File: src/rtl/lsu_mem_map.sv
// rtl/lsu_mem_map.sv - load/store unit address decoder for data RAM, stack RAM and GPIO MMIO
//
// Purpose: decodes RV32I load/store requests into byte-lane accesses on a
// synchronous data RAM. The lower half of the RAM holds .data and the upper
// half holds the stack. A small MMIO window holds the GPIO registers.
//
// Ports:
//   clk, rst                     clock, asynchronous active-high reset
//   req_valid/req_ready          request handshake (ready only while idle)
//   req_we, req_funct3           store flag and RV32I width/sign code
//   req_addr, req_wdata          byte address and store data
//   rsp_valid, rsp_rdata, rsp_err  one-cycle response pulse; data and error flag hold
//   ram_en, ram_we, ram_addr, ram_wdata, ram_rdata  sync RAM port (word index, byte mask)
//   gpio_out, gpio_in            GPIO output register and input pins
module lsu_mem_map #(
  parameter int DATA_MEM_DEPTH = 1024,
  parameter int MMIO_MEM_SIZE  = 8,
  localparam int AW = $clog2(DATA_MEM_DEPTH) - 2
) (
  input  logic          clk,
  input  logic          rst,
  input  logic          req_valid,
  output logic          req_ready,
  input  logic          req_we,
  input  logic [2:0]    req_funct3,
  input  logic [31:0]   req_addr,
  input  logic [31:0]   req_wdata,
  output logic          rsp_valid,
  output logic [31:0]   rsp_rdata,
  output logic          rsp_err,
  output logic          ram_en,
  output logic [3:0]    ram_we,
  output logic [AW-1:0] ram_addr,
  output logic [31:0]   ram_wdata,
  input  logic [31:0]   ram_rdata,
  output logic [7:0]    gpio_out,
  input  logic [7:0]    gpio_in
);

  localparam logic [31:0] DATA_BASE  = 32'h1001_0000;
  localparam logic [31:0] MMIO_LOWER = 32'h1001_0024;
  localparam logic [31:0] STACK_TOP  = 32'h7FFF_F000;
  localparam logic [31:0] DIV        = 32'(DATA_MEM_DEPTH / 2);
  localparam logic [31:0] STACK_BASE = STACK_TOP - DIV;
  localparam logic [31:0] DATA_UPPER = DATA_BASE + DIV;
  localparam logic [31:0] MMIO_UPPER = MMIO_LOWER + 32'(MMIO_MEM_SIZE);

  typedef enum logic [1:0] {IDLE, RD_WAIT, RESP} state_t;
  state_t state, state_next;

  logic        mmio_hit, data_hit, stack_hit, ram_hit;
  logic        f3_ok, misalign, err;
  logic [31:0] mmio_off, mmio_word;
  logic [3:0]  lane_mask;
  logic [1:0]  lat_lane;
  logic [2:0]  lat_f3;
  logic        accept;

  // Lane select plus sign/zero extension shared by RAM and MMIO loads.
  function automatic logic [31:0] fmt_load(input logic [31:0] w, input logic [1:0] lane,
                                           input logic [2:0] f3);
    logic [7:0]  b;
    logic [15:0] h;
    b = w[{lane, 3'b000} +: 8];
    h = lane[1] ? w[31:16] : w[15:0];
    case (f3)
      3'b000:  fmt_load = {{24{b[7]}}, b};
      3'b100:  fmt_load = {24'h0, b};
      3'b001:  fmt_load = {{16{h[15]}}, h};
      3'b101:  fmt_load = {16'h0, h};
      default: fmt_load = w;
    endcase
  endfunction

  // MMIO wins over .data where the windows overlap.
  always_comb begin
    mmio_hit  = (req_addr >= MMIO_LOWER) && (req_addr < MMIO_UPPER);
    data_hit  = !mmio_hit && (req_addr >= DATA_BASE) && (req_addr < DATA_UPPER);
    stack_hit = !mmio_hit && !data_hit && (req_addr >= STACK_BASE) && (req_addr < STACK_TOP);
    ram_hit   = data_hit || stack_hit;
    mmio_off  = req_addr - MMIO_LOWER;
  end

  always_comb begin
    f3_ok    = req_we ? (req_funct3 inside {3'b000, 3'b001, 3'b010})
                      : (req_funct3 inside {3'b000, 3'b001, 3'b010, 3'b100, 3'b101});
    misalign = ((req_funct3[1:0] == 2'b01) && req_addr[0]) ||
               ((req_funct3[1:0] == 2'b10) && (req_addr[1:0] != 2'b00));
    err      = !(mmio_hit || ram_hit) || !f3_ok || misalign;
  end

  // Word-granular offset arithmetic: the bases are word aligned, so only the
  // index bits matter and the subtraction wraps harmlessly above them.
  always_comb begin
    if (data_hit)
      ram_addr = req_addr[AW+1:2] - DATA_BASE[AW+1:2];
    else
      ram_addr = DIV[AW+1:2] + (req_addr[AW+1:2] - STACK_BASE[AW+1:2]);
  end

  always_comb begin
    lane_mask = 4'b0000;
    ram_wdata = req_wdata;
    case (req_funct3[1:0])
      2'b00: begin
        lane_mask = 4'b0001 << req_addr[1:0];
        ram_wdata = {4{req_wdata[7:0]}};
      end
      2'b01: begin
        lane_mask = req_addr[1] ? 4'b1100 : 4'b0011;
        ram_wdata = {2{req_wdata[15:0]}};
      end
      default: lane_mask = 4'b1111;
    endcase
  end

  always_comb begin
    if (mmio_off < 32'd4)
      mmio_word = {24'h0, gpio_out};
    else if (mmio_off < 32'd8)
      mmio_word = {24'h0, gpio_in};
    else
      mmio_word = 32'h0;
  end

  assign accept = req_valid && req_ready;
  assign ram_en = (state == IDLE) && req_valid && ram_hit && !err;
  assign ram_we = (ram_en && req_we) ? lane_mask : 4'b0000;

  always_ff @(posedge clk or posedge rst) begin
    if (rst) state <= IDLE;
    else     state <= state_next;
  end

  always_comb begin
    state_next = state;
    req_ready  = 1'b0;
    rsp_valid  = 1'b0;
    case (state)
      IDLE: begin
        req_ready = 1'b1;
        if (req_valid)
          state_next = (!req_we && ram_hit && !err) ? RD_WAIT : RESP;
      end
      RD_WAIT: state_next = RESP;
      RESP: begin
        rsp_valid  = 1'b1;
        state_next = IDLE;
      end
      default: state_next = IDLE;
    endcase
  end

  always_ff @(posedge clk or posedge rst) begin
    if (rst) begin
      rsp_rdata <= 32'h0;
      rsp_err   <= 1'b0;
      gpio_out  <= 8'h0;
      lat_lane  <= 2'b00;
      lat_f3    <= 3'b000;
    end else if (state == IDLE && accept) begin
      lat_lane <= req_addr[1:0];
      lat_f3   <= req_funct3;
      if (err) begin
        rsp_rdata <= 32'h0;
        rsp_err   <= 1'b1;
      end else if (req_we) begin
        rsp_rdata <= 32'h0;
        rsp_err   <= 1'b0;
        if (mmio_hit && mmio_off == 32'd0)
          gpio_out <= req_wdata[7:0];
      end else if (mmio_hit) begin
        rsp_rdata <= fmt_load(mmio_word, req_addr[1:0], req_funct3);
        rsp_err   <= 1'b0;
      end
      // RAM loads leave the previous response in place until RD_WAIT.
    end else if (state == RD_WAIT) begin
      rsp_rdata <= fmt_load(ram_rdata, lat_lane, lat_f3);
      rsp_err   <= 1'b0;
    end
  end

endmodule

File: config.mk
export PLATFORM = ihp-sg13g2
export DESIGN_NAME = lsu_mem_map
export DESIGN_NICKNAME = d
export VERILOG_FILES = /design/src/rtl/lsu_mem_map.sv
export SDC_FILE = /design/constraint.sdc
export NUM_CORES = 1
export LEC_CHECK = 0
export ABC_CLOCK_PERIOD_IN_PS = 3300
export BUFFER_PORTS_ARGS = -buffer_cell sg13g2_buf_2
export CAP_MARGIN = 10
export CORE_ASPECT_RATIO = 1.75
export CORE_MARGIN = 20
export CORE_UTILIZATION = 53
export CTS_CLUSTER_DIAMETER = 40
export DETAILED_ROUTE_END_ITERATION = 10
export GPL_TIMING_DRIVEN = 0
export PLACE_DENSITY = 0.88
export SYNTH_ARGS = -nofsm -noshare
export SYNTH_HDL_FRONTEND = slang
export SYNTH_SLANG_ARGS = --single-unit
File: constraint.sdc
create_clock -name clk -period 3.3 [get_ports clk]
set_input_delay 0.33 -clock clk [delete_from_list [all_inputs] [get_ports clk]]
set_output_delay 0.33 -clock clk [all_outputs]
set_load 0.01 [all_outputs]
# [After elaboration in Yosys (flattened, before gate mapping)]
# Cells that the tools add are included.
[word_totals] n_memories=0 mem_bits_ro=0 ram_bits=0 out_inout_bits=88 inputBits=111 reg_bits=48 latchBits=0
[op_classes] mux=27 n_lt_le_gt_ge=8 n_reduce_logical=39 shift=3 mul=0 n_div=0 n_eq_ne=13 bitwise=1 add_sub_neg=3
[ops] cell="one-hot mux 32 bit (4 select lines)" count=2
[ops] cell="two-way mux 32 bit" count=5
[ops] cell="greater-or-equal comparator 32 x 29 -> 1 bit, second input constant" count=2
[ops] cell="less-than comparator 32 x 29 -> 1 bit, second input constant" count=2
[ops] cell="one-hot mux 32 bit (2 select lines)" count=1
[ops] cell="indexed part select 32 x 6 -> 8 bit" count=2
[ops] cell="greater-or-equal comparator 32 x 31 -> 1 bit, second input constant" count=1
[ops] cell="zero test 32 bit" count=1
[ops] cell="less-than comparator 32 x 3 -> 1 bit, second input constant" count=1
[ops] cell="less-than comparator 32 x 31 -> 1 bit, second input constant" count=1
[ops] cell="less-than comparator 32 x 4 -> 1 bit, second input constant" count=1
[ops] cell="two-way mux 16 bit" count=2
[ops] cell="subtractor 32 x 29 -> 32 bit, second input constant" count=1
[ops] cell="two-way mux 8 bit" count=3
[ops] cell="logical AND 1 bit" count=17
[ops] cell="equality test 3 bit, second input constant" count=4
[ops] cell="adder 8 bit, first input constant" count=1
[ops] cell="two-way mux 1 bit" count=8
[ops] cell="two-way mux 4 bit" count=2
[ops] cell="one-hot mux 4 bit (2 select lines)" count=1
[ops] cell="subtractor 8 bit, second input constant" count=1
[ops] cell="equality test 3 x 1 -> 1 bit, second input constant" count=2
[ops] cell="zero test 1 bit" count=6
[ops] cell="zero test 3 bit" count=2
[ops] cell="16 further kinds" count=25

# [Logic depth before layout (Yosys ltp)]
# Gate-level depths: netlist of the first run.
[depth] ltp_word=19 depth_mapped=10 mapped_depth_nobuf=8

# [Worst setup path before layout of the first run]
# OpenSTA, ideal clock, no wires.
[synth_path] kind="input-to-output" from="in req_addr[18]" to="out ram_we[0]" t_required_ps=2970 setup_slack_ps=1536 stages=8 t_arrival_ps=1434 n_path_buf=2 cell_sequence="nor4_1 -> nand4_1 -> buf_4 -> nor3_1 -> a21o_1 -> buf_4 -> and3_1 -> nor2b_1"
[synth_between] elab_chain_cells=18
[synth_rtl] element="start, declared" line="26" rtl="input logic [31:0] req_addr,"
[synth_rtl] element="greater-or-equal comparator 32 x 29 -> 1 bit or less-than comparator 32 x 29 -> 1 bit (tied branches)" line="77" rtl="mmio_hit = (req_addr >= MMIO_LOWER) && (req_addr < MMIO_UPPER);"
[synth_rtl] element="logical AND 1 bit" line="77"
[synth_rtl] element="zero test 1 bit" line="78, 79"
[synth_rtl] element="logical AND 1 bit (2 in a row)" line="78" rtl="data_hit = !mmio_hit && (req_addr >= DATA_BASE) && (req_addr < DATA_UPPER);"
[synth_rtl] element="zero test 1 bit" line="79" rtl="stack_hit = !mmio_hit && !data_hit && (req_addr >= STACK_BASE) && (req_addr < STACK_TOP);"
[synth_rtl] element="logical AND 1 bit (3 in a row)" line="79"
[synth_rtl] element="logical OR 1 bit" line="80" rtl="ram_hit = data_hit || stack_hit;"
[synth_rtl] element="logical OR 1 bit" line="89" rtl="err = !(mmio_hit || ram_hit) || !f3_ok || misalign;"
[synth_rtl] element="zero test 1 bit" line="89"
[synth_rtl] element="logical OR 1 bit (2 in a row)" line="89"
[synth_rtl] element="zero test 1 bit" line="127" rtl="assign ram_en = (state == IDLE) && req_valid && ram_hit && !err;"
[synth_rtl] element="logical AND 1 bit (*)" line="127"
[synth_rtl] element="logical AND 1 bit (*)" line="128" rtl="assign ram_we = (ram_en && req_we) ? lane_mask : 4'b0000;"
[synth_rtl] element="two-way mux 4 bit (*)" line="128"
[synth_rtl] element="end, declared" line="32" rtl="output logic [3:0] ram_we,"
# Every way passes the cells marked *; elsewhere a longest branch is shown, timed or not.

# [Worst setup path after layout of the first run]
[layout_path] from="in req_addr[18]" to="out ram_en"
[layout_between] elab_chain_cells=16
[layout_rtl] element="greater-or-equal comparator 32 x 29 -> 1 bit or less-than comparator 32 x 29 -> 1 bit (tied branches)" line="77"
[layout_rtl] element="logical AND 1 bit" line="77"
[layout_rtl] element="zero test 1 bit" line="78, 79"
[layout_rtl] element="logical AND 1 bit (2 in a row)" line="78"
[layout_rtl] element="zero test 1 bit" line="79"
[layout_rtl] element="logical AND 1 bit (3 in a row)" line="79"
[layout_rtl] element="logical OR 1 bit" line="80"
[layout_rtl] element="logical OR 1 bit" line="89"
[layout_rtl] element="zero test 1 bit" line="89"
[layout_rtl] element="logical OR 1 bit (2 in a row)" line="89"
[layout_rtl] element="zero test 1 bit" line="127"
[layout_rtl] element="logical AND 1 bit (*)" line="127"
[layout_rtl] element="end, declared" line="31" rtl="output logic ram_en,"
# Marked as above.

==> results of run 1 <==
## tightest hold or removal path: stages, from the launching register on
cell,delay [ns]
dfrbpq_1,0.17
inv_1,0.04
a22oi_1,0.06
## cell usage after synthesis, drive strengths merged
library cell  count  share of area, %
buf              57               7.8
dfrbpq           48                35
mux2             41                11
a22oi            39               6.3
inv              36               3.0
nand2            32               3.5
a21o             28               5.3
nor2b            25               3.4
o21ai            24               3.2
a221oi           21               4.5
nand3            21               2.8
a21oi            16               2.2
nor2             13               1.4
nand4            11               1.8
nor3             10               1.6
nor4             10               1.9
and2              9               1.2
nand2b            7              0.95
and4              3              0.68
or3               3              0.59
and3              2              0.38
nand3b            2              0.38
mux4              1              0.57
or2               1              0.14
xor2              1              0.22
## worst min path at each step
stage | start | endpoint | slack [ns] | cells after the start
2_1_floorplan | rsp_rdata[3]$_DFFE_PP0P_ | rsp_rdata[3]$_DFFE_PP0P_ | 0.30 | 2
3_3_place_gp | rsp_rdata[16]$_DFFE_PP0P_ | rsp_rdata[16]$_DFFE_PP0P_ | 0.28 | 2
3_5_place_dp | rsp_rdata[22]$_DFFE_PP0P_ | rsp_rdata[22]$_DFFE_PP0P_ | 0.29 | 2
4_1_cts | rsp_rdata[29]$_DFFE_PP0P_ | rsp_rdata[29]$_DFFE_PP0P_ | 0.30 | 2
5_1_grt | rsp_rdata[29]$_DFFE_PP0P_ | rsp_rdata[29]$_DFFE_PP0P_ | 0.31 | 2
6_report | rsp_rdata[4]$_DFFE_PP0P_ | rsp_rdata[4]$_DFFE_PP0P_ | 0.30 | 2
## cell families after synthesis
group | share of synthesized area, %
DFF | 35.0
buffers and inverters | 10.8
and+or+nand+nor | 20.7
AOI/OAI and AO/OA | 21.6
muxes | 11.7
xor gates and xnor gates | 0.216
## routing by layer
layer,global-route usage [%],wire length (um),up-vias
Metal4,1.30,2060,2
Metal5,0,34,-
Metal1,-,-,2181
Metal3,15.5,8030,271
Metal2,33.2,10900,2055
## final cells by class
type | count | area, um2
multi-input combinational | 320 | 3630
fill | 576 | 3160
sequential | 48 | 2350
timing repair buffer | 234 | 2060
buffer | 57 | 524
clock buffer | 9 | 212
inverter | 36 | 201
## state kept, by name, summed over array words and instances, names as in the netlist
register	count
rsp_rdata	32
gpio_out	8
lat_f3	3
lat_lane	2
state	2
rsp_err	1
## power by group
group | internal, mW | switching, mW
Sequential | 0.891 | 0.0264
Combinational | 0.218 | 0.239
Clock | 0.200 | 0.136
Total | 1.31 | 0.401
## per-stage QoR
| stage | std cells | hold WS (ns) | instance area, um2 |
|---|---|---|---|
| 3_5_place_dp | 695 | 0.290 | 8770 |
| 4_1_cts | 704 | 0.299 | 8980 |
| 3_3_place_gp | 658 | 0.283 | 8500 |
| 6_report | 704 | 0.300 | 8980 |
| 2_1_floorplan | 461 | 0.299 | 6710 |
| 5_1_grt | 704 | 0.307 | 8980 |
==> flow_summary_export.csv, run 1 <==
group,metric,value,unit
run_status,status,"complete, no violations",
timing,post-route-min-period,2.22,ns
cells_and_area,final_cell_mix,"199 x buf_2, 81 x buf_1, 48 x dfrbpq_1",
cts,h-tree-depth,3,
global_route,overflow,0,
cts,cts_tree,"done",
cells_and_area,antenna_cells,0,
worst_setup_path,worstSetupStartpointType,"input pin",
worst_setup_path,required,2.97,ns
cts,cts_root_buf,"buf_8",
die,die_area,0.0236,mm2
yosys,synth_fp_nets,572,
detailed_routing,drc,0,
worst_setup_path,rrSetupSlack,1.59,ns
place,portBuffers,197,
worst_setup_path,crit_slowest_cell,"nor4_1",
worst_setup_path,arrival,1.89,ns
cts,clkLatencyLatePin,0.17,ns
yosys,yosysUniqueCellTypes,33,
timing,drv_fanout,0,
die,fp.dieW,125,um
global_route,grt_pass1_vias,4217,
cells_and_area,drive_gt1_share,32.1,%
timing,period_share,67.2,%
timing,setup_ws,1.08,ns
power_and_ir_drop,p_leak,260,nW
power_and_ir_drop,peakVddDrop,1.65,mV
yosys,syn_avg_cell_area,14.6,um2
power_and_ir_drop,power,1.71,mW
timing,setup-tns-final,0,ns
power_and_ir_drop,power_density,191,mW/mm2
die,die_h,189,um
yosys,syn_inst,461,
timing,fin_skew,0.00350,ns
cts,postCtsSetupBuffers,0,
cells_and_area,final_common_cell,"buf_2",
worst_setup_path,crit_fanout,8,
worst_setup_path,critPathMaxStageDelay,0.25,ns
timing,finalHoldViolCount,0,
die,taps,0,
timing,relSlewSlack,82.3,%
place,post-place-ws,1.11,ns
timing,setup_viol,0,
cts,clockBufferDepth,2,
detailed_routing,vias,4509,
worst_setup_path,path_depth,11,
yosys,synth.ff_latch_count,48,
timing,slew_violations,0,
timing,rsz0062_at_grt,"no",
worst_setup_path,cp-endpoint,"ram_en",
detailed_routing,drtPass1Iterations,4,
worst_setup_path,end_kind,"output pin",
global_route,grt.total_usage,11.9,%
cts,cts_buffers,9,
global_route,antenna_found_initial,0,
die,core,0.0121,mm2
cts,cts_sinks,48,
flow_run,maxCapViolCount,0,
detailed_routing,vias_per_cell,6.40,
worst_setup_path,r2r-end,"rsp_rdata[18]$_DFFE_PP0P_",
cts,cts_hold_buf,0,
die,num_io_pins,199,
global_route,grt_max_degree,9,
worst_setup_path,worst-path-buf-inv,6,
worst_setup_path,crit_family,"simple AND/OR/NAND/NOR gates",
cells_and_area,fin_nets,817,
detailed_routing,avgRoutedWirePerCell,29.9,um
die,initial_core_util,55.3,%
worst_setup_path,reg2reg_depth,10,
yosys,synth_seq_area_share,35.0,%
worst_setup_path,critPathLaunch,"req_addr[18]",
yosys,syn_area,0.00671,mm2
timing,clock.fmax,0.451,GHz
detailed_routing,drt_iter0_drc,371,
worst_setup_path,critPathKind,"in2out",
die,row_count,38,
detailed_routing,ant_nets,0,
worst_setup_path,crit_path_frequent_cell,"buf_4",
worst_hold_path,worst_hold_path_type,"reg2reg",
cts,ctsResizeCount,0,
cells_and_area,syn_to_final_growth,33.8,%
yosys,yosysWarnings,1,
place,dp_hpwl,18500,um
cts,clkTransAtPathRegs,0.03,ns
worst_setup_path,crit_chain,"buf_2 -> nor4_1 -> nand4_1 -> buf_4 -> nor3_1 -> a21o_1 -> buf_4 -> buf_4 -> buf_1 -> and2_1 -> buf_2",
global_route,grt_first_pass_wirelength,30500,um
cells_and_area,final_util,74.0,%
timing,tightest_slew,0.443,ns
place,gp_congestion,0.631,
worst_setup_path,r2r-start,"lat_lane[1]$_DFFE_PP0P_",
detailed_routing,routed_wl,21000,um
No activity file was read; power rests on OpenSTA's default activity.
==> run 2, diff against run 1 <==
- ABC_CLOCK_PERIOD_IN_PS: 3300 -> 2200
- CORE_UTILIZATION: 53 -> 49
- PLACE_DENSITY: 0.88 -> 0.82
- clock period: 3.3 -> 2.2 ns (I/O delays scaled with it)
==> run 2 against run 1 <==
Net effect:
- sequential power grew 50%
- clock-buffer cell count is the same
- clock skew is essentially flat
- first-iteration DRC count shrank 18%
- power grew 50%
- critical path depth shrank 1
- sequential cell count is the same
- sequential share of layout area is the same
- final cell count is the same
- via count shrank 2.1%
==> flow_summary_export.csv, run 2 (same netlist as run 1, synthesis figures left out) <==
group,metric,value,unit
cts,cts_tree,"done",
cells_and_area,antenna_cells,0,
detailed_routing,wl_metal4,1900,um
cells_and_area,multi_input_area,0.00363,mm2
worst_setup_path,end_kind,"output pin",
cts,clkLatencyLatePin,0.18,ns
die,fp.dieW,128,um
cells_and_area,syn_to_final_growth,33.8,%
cells_and_area,final_cell_mix,"199 x buf_2, 81 x buf_1, 48 x dfrbpq_1",
detailed_routing,metal3WireLength,8230,um
detailed_routing,avgRoutedWirePerCell,30.2,um
die,core,0.0133,mm2
cts,clockBufferDepth,2,
die,die_h,195,um
worst_setup_path,required,1.98,ns
cts,cts_root_buf,"buf_8",
detailed_routing,vias,4416,
cts,cts_sinks,48,
timing,relSlewSlack,83.4,%
timing,setup-tns-final,0,ns
power_and_ir_drop,peakVddDrop,2.77,mV
cells_and_area,biggestRegsByFlops,"rsp_rdata (32), gpio_out (8), lat_f3 (3)",
timing,slew_violations,0,
timing,finalHoldViolCount,0,
place,gp_congestion,0.622,
timing,fin_skew,0.00328,ns
timing,setup_viol,0,
timing,clock.fmax,0.541,GHz
detailed_routing,wl_metal2,11100,um
place,portBuffers,197,
die,num_io_pins,199,
cells_and_area,largest_reg_flops,32,
timing,post-route-min-period,1.85,ns
global_route,overflow,0,
cts,h-tree-depth,3,
global_route,grt_pass1_vias,4236,
worst_setup_path,critPathKind,"in2out",
worst_setup_path,worstSetupStartpointType,"input pin",
detailed_routing,drtPass1Iterations,5,
global_route,grt_max_degree,9,
cells_and_area,final_common_cell,"buf_2",
global_route,grt.total_usage,11.4,%
cts,clkTransAtPathRegs,0.03,ns
cells_and_area,final_util,67.6,%
die,row_count,40,
cells_and_area,fin_cells,704,
cts,ctsResizeCount,0,
place,dp.cells,695,
place,dp_hpwl,18400,um
cts,cts_buffers,9,
detailed_routing,ant_nets,0,
die,initial_core_util,50.5,%
cts,cts_hold_buf,0,
timing,rsz0062_at_grt,"no",
cells_and_area,final_area,0.00898,mm2
worst_hold_path,worst_hold_path_type,"in2reg",
detailed_routing,routed_wl,21200,um
timing,tightest_slew,0.415,ns
detailed_routing,vias_per_cell,6.27,
place,postPlaceCellArea,0.00877,mm2
run_status,status,"complete, no violations",
detailed_routing,drt_iter0_drc,306,
die,die_area,0.0250,mm2
global_route,antenna_found_initial,0,
worst_setup_path,crit_fanout,5,
cts,postCtsSetupBuffers,0,
global_route,grt_first_pass_wirelength,30900,um
timing,period_share,83.9,%
power_and_ir_drop,power_density,285,mW/mm2
timing,drv_fanout,0,
cells_and_area,ff_latch_area,0.00235,mm2
cells_and_area,drive_gt1_share,32.1,%
die,taps,0,
cells_and_area,largest-register,"rsp_rdata",
cells_and_area,fin_nets,817,
cells_and_area,fill_cells,668,
worst_setup_path,arrival,1.63,ns
power_and_ir_drop,p_leak,332,nW
flow_run,maxCapViolCount,0,
detailed_routing,drc,0,
## run 2: cell counts in the layout (fill, tap and decap cells not counted)
Identical to the previous run, type by type.
## run 2: cell type report
type                       instances  area share [%]
multi-input combinational        320            40.5
sequential                        48            26.2
timing repair buffer             234            22.9
buffer                            57            5.84
clock buffer                       9            2.36
inverter                          36            2.24
## run 2: metal layers
layer / vias up / track usage, % / share of wire (%)
Metal5: - / 0 / 0.16
Metal4: 8 / 0.995 / 9.0
Metal3: 234 / 15.4 / 39
Metal2: 1996 / 31.0 / 52
Metal1: 2178 / - / -
## run 2: worst max-delay path, cell delays in order
cell     delay [ns]
buf_2          0.07
nor4_1         0.22
nand4_1        0.16
buf_4          0.12
nor3_1         0.21
a21o_1         0.17
buf_4          0.11
and3_1         0.16
nor2b_1        0.11
buf_2          0.10
## run 2: worst paths after layout
| check | from | to | slack, ns | cells past startpoint |
|---|---|---|---|---|
| max | req_addr[18] | ram_we[0] | 0.35 | 10 |
| min | req_addr[1] | lat_lane[1]$_DFFE_PP0P_ | 0.25 | 3 |
| max reg2reg | state[0]$_DFFE_PP0P_ | rsp_rdata[9]$_DFFE_PP0P_ | 0.42 | 10 |
| min reg2reg | rsp_rdata[28]$_DFFE_PP0P_ | rsp_rdata[28]$_DFFE_PP0P_ | 0.30 | 2 |
| max in group asynchronous | rst | rsp_rdata[28]$_DFFE_PP0P_ | 1.22 | 5 |
| min in group asynchronous | rst | rsp_rdata[6]$_DFFE_PP0P_ | 0.39 | 3 |
## run 2: per-stage QoR
stage          total power [mW]  hold slack (ns)  setup slack [ns]
5_1_grt                    2.68            0.242             0.246
3_3_place_gp               2.02            0.284             0.388
6_report                   2.56            0.250             0.353
4_1_cts                    2.57            0.236             0.367
3_5_place_dp               2.06            0.289             0.266
2_1_floorplan              1.74            0.299             0.656
## run 2: where the power goes
group          internal (mW)  switching [mW]
Sequential              1.34          0.0420
Combinational          0.327           0.352
Clock                  0.300           0.205
Total                   1.96           0.599
==> run 3, diff against run 2 <==
- ABC_CLOCK_PERIOD_IN_PS: 2200 -> 1700
- clock period: 2.2 -> 1.7 ns (I/O delays scaled with it)
==> run 3 against run 2 <==
Net effect:
- global-route usage about the same
- first-iteration DRC count increased by 0.33%
- clock-buffer cell count unchanged
- power increased by 30%
- critical path type unchanged
- critical endpoint unchanged
- largest cell class unchanged
==> flow_summary_export.csv, run 3 (same netlist as run 1, synthesis figures left out) <==
group,metric,value,unit
worst_setup_path,crit_fanout,5,
global_route,antenna_found_initial,0,
timing,finalHoldViolCount,0,
detailed_routing,vias_per_cell,6.35,
cts,cts_hold_buf,0,
die,taps,0,
cells_and_area,biggestRegsByFlops,"rsp_rdata (32), gpio_out (8), lat_f3 (3)",
cts,cts_sinks,48,
cts,clockBufferDepth,2,
cts,cts_tree,"done",
cells_and_area,drive_gt1_share,33.8,%
die,num_io_pins,199,
timing,post-route-min-period,1.59,ns
cells_and_area,final_cell_mix,"204 x buf_2, 78 x buf_1, 48 x dfrbpq_1",
place,portBuffers,197,
cts,cts_root_buf,"buf_8",
worst_setup_path,required,1.53,ns
power_and_ir_drop,power.net_switching,781,uW
place,gp_congestion,0.622,
detailed_routing,avgRoutedWirePerCell,30.5,um
cells_and_area,fin_nets,820,
cts,h-tree-depth,3,
detailed_routing,drtPass1Iterations,5,
cells_and_area,largest_reg_flops,32,
worst_setup_path,end_kind,"output pin",
power_and_ir_drop,power_density,366,mW/mm2
worst_setup_path,r2r-end,"rsp_rdata[17]$_DFFE_PP0P_",
run_status,status,"complete, no violations",
power_and_ir_drop,power_frac_clock,19.7,%
worst_hold_path,min_from,"req_addr[1]",
global_route,grt_max_degree,9,
cts,clkTransAtPathRegs,0.03,ns
cells_and_area,largest-register,"rsp_rdata",
die,initial_core_util,50.5,%
detailed_routing,drt_iter0_drc,307,
timing,timing.hold.ws,0.198,ns
global_route,use_metal4,0.995,%
cells_and_area,syn_to_final_growth,35.3,%
cells_and_area,final_common_cell,"buf_2",
cts,cts_buffers,9,
worst_setup_path,critPathKind,"in2out",
timing,drv_fanout,0,
power_and_ir_drop,power_frac_comb,26.7,%
cells_and_area,fin_cells,707,
worst_setup_path,arrival,1.42,ns
cells_and_area,final_area,0.00908,mm2
die,core,0.0133,mm2
power_and_ir_drop,peakVddDrop,3.59,mV
place,postPlaceCellArea,0.00877,mm2
die,row_count,40,
timing,clock.fmax,0.627,GHz
detailed_routing,routed_wl,21500,um
timing,setup_viol,0,
die,die_h,195,um
die,die_area,0.0250,mm2
flow_run,maxCapViolCount,0,
global_route,grt_first_pass_wirelength,31000,um
die,fp.dieW,128,um
global_route,metal2_usage,31.1,%
worst_setup_path,reg2reg_depth,10,
power_and_ir_drop,p_leak,324,nW
timing,fin_skew,0.00330,ns
worst_setup_path,r2r-start,"lat_lane[1]$_DFFE_PP0P_",
worst_setup_path,worstSetupStartpointType,"input pin",
cells_and_area,fill_cells,671,
timing,rsz0062_at_grt,"no",
detailed_routing,vias,4492,
global_route,grt_pass1_vias,4247,
timing,slew_violations,0,
power_and_ir_drop,p_sw_share,23.5,%
timing,tightest_slew,0.312,ns
worst_hold_path,holdPathStages,3,
detailed_routing,drc,0,
place,dp_hpwl,18400,um
timing,period_share,93.8,%
worst_setup_path,rrSetupSlack,0.11,ns
power_and_ir_drop,power.share.sequential,53.7,%
power_and_ir_drop,p_int,2.54,mW
global_route,use_metal3,15.4,%
detailed_routing,ant_nets,0,
timing,setup-tns-final,0,ns
global_route,busiest_layer,"Metal2",
timing,relSlewSlack,87.6,%
cells_and_area,antenna_cells,0,
place,dp.cells,695,
worst_hold_path,worst_hold_path_type,"in2reg",
global_route,overflow,0,
worst_hold_path,holdPathEnd,"lat_lane[1]$_DFFE_PP0P_",
global_route,grt.total_usage,11.5,%
cts,clkLatencyLatePin,0.18,ns
## run 3: cell types whose count changed in the layout (fill, tap and decap cells not counted), moves of 2 or more
cell	previous run	this run
buf_1	81	78
nor3_2	2	4
nor4_1	8	4
nor3_1	8	6
buf_2	199	204
nor4_2	2	6
## run 3: per-layer routing
metal | vias up | wire (um) | share of wire, %
Metal1 | 2182 | - | -
Metal2 | 2050 | 11100 | 52
Metal3 | 256 | 8300 | 39
Metal4 | 4 | 2100 | 9.8
Metal5 | - | 40 | 0.19
## run 3: per-stage QoR
| step | utilization, % | total power [mW] | setup WS, ns |
|---|---|---|---|
| final | 68.4 | 3.33 | 0.106 |
| after floorplan | - | 2.25 | 0.256 |
| after detailed placement | 66.0 | 2.67 | -0.184 |
| after global routing | 68.4 | 3.47 | 0.00883 |
| after CTS | 67.7 | 3.33 | 0.00569 |
| after global placement | 64.0 | 2.62 | -0.0598 |
## run 3: cell type report
cell class | instances | area, um2 | area share (%)
Buffer | 57 | 524 | 5.78
Clock buffer | 9 | 212 | 2.34
Inverter | 36 | 201 | 2.22
Multi-Input combinational cell | 320 | 3700 | 40.7
Sequential cell | 48 | 2350 | 25.9
Timing Repair Buffer | 237 | 2090 | 23.1
## run 3: power by group through the flow
stage	Sequential, mW	Combinational, mW	Clock [mW]
floorplan	1.82	0.427	0
global placement	1.79	0.822	0
detailed placement	1.80	0.874	0
CTS	1.79	0.879	0.667
global route	1.79	0.962	0.713
finish	1.78	0.887	0.654
## run 3: what timing repair did
item / CTS / global route
setup buffers: 0 / 3
pin swaps: 0 / 1
setup endpoints to repair: 23 / 31
resized for setup: 2 / 10
## run 3: worst max path at each step
stage / cells after the start / from / end
after floorplan: 8 / req_addr[18] / ram_we[0]
after global placement: 8 / req_addr[6] / rsp_rdata[8]$_DFFE_PP0P_
after detailed placement: 11 / req_addr[13] / rsp_rdata[9]$_DFFE_PP0P_
after CTS: 11 / req_addr[13] / rsp_rdata[8]$_DFFE_PP0P_
after global routing: 10 / req_addr[18] / ram_we[2]
final: 10 / req_addr[18] / ram_we[0]
## run 3: critical path, stage by stage
cell,delay (ns)
buf_2,0.08
nor4_2,0.17
nand4_1,0.15
buf_4,0.12
nor3_2,0.13
a21o_1,0.14
buf_4,0.11
and3_1,0.15
nor2b_1,0.11
buf_2,0.10
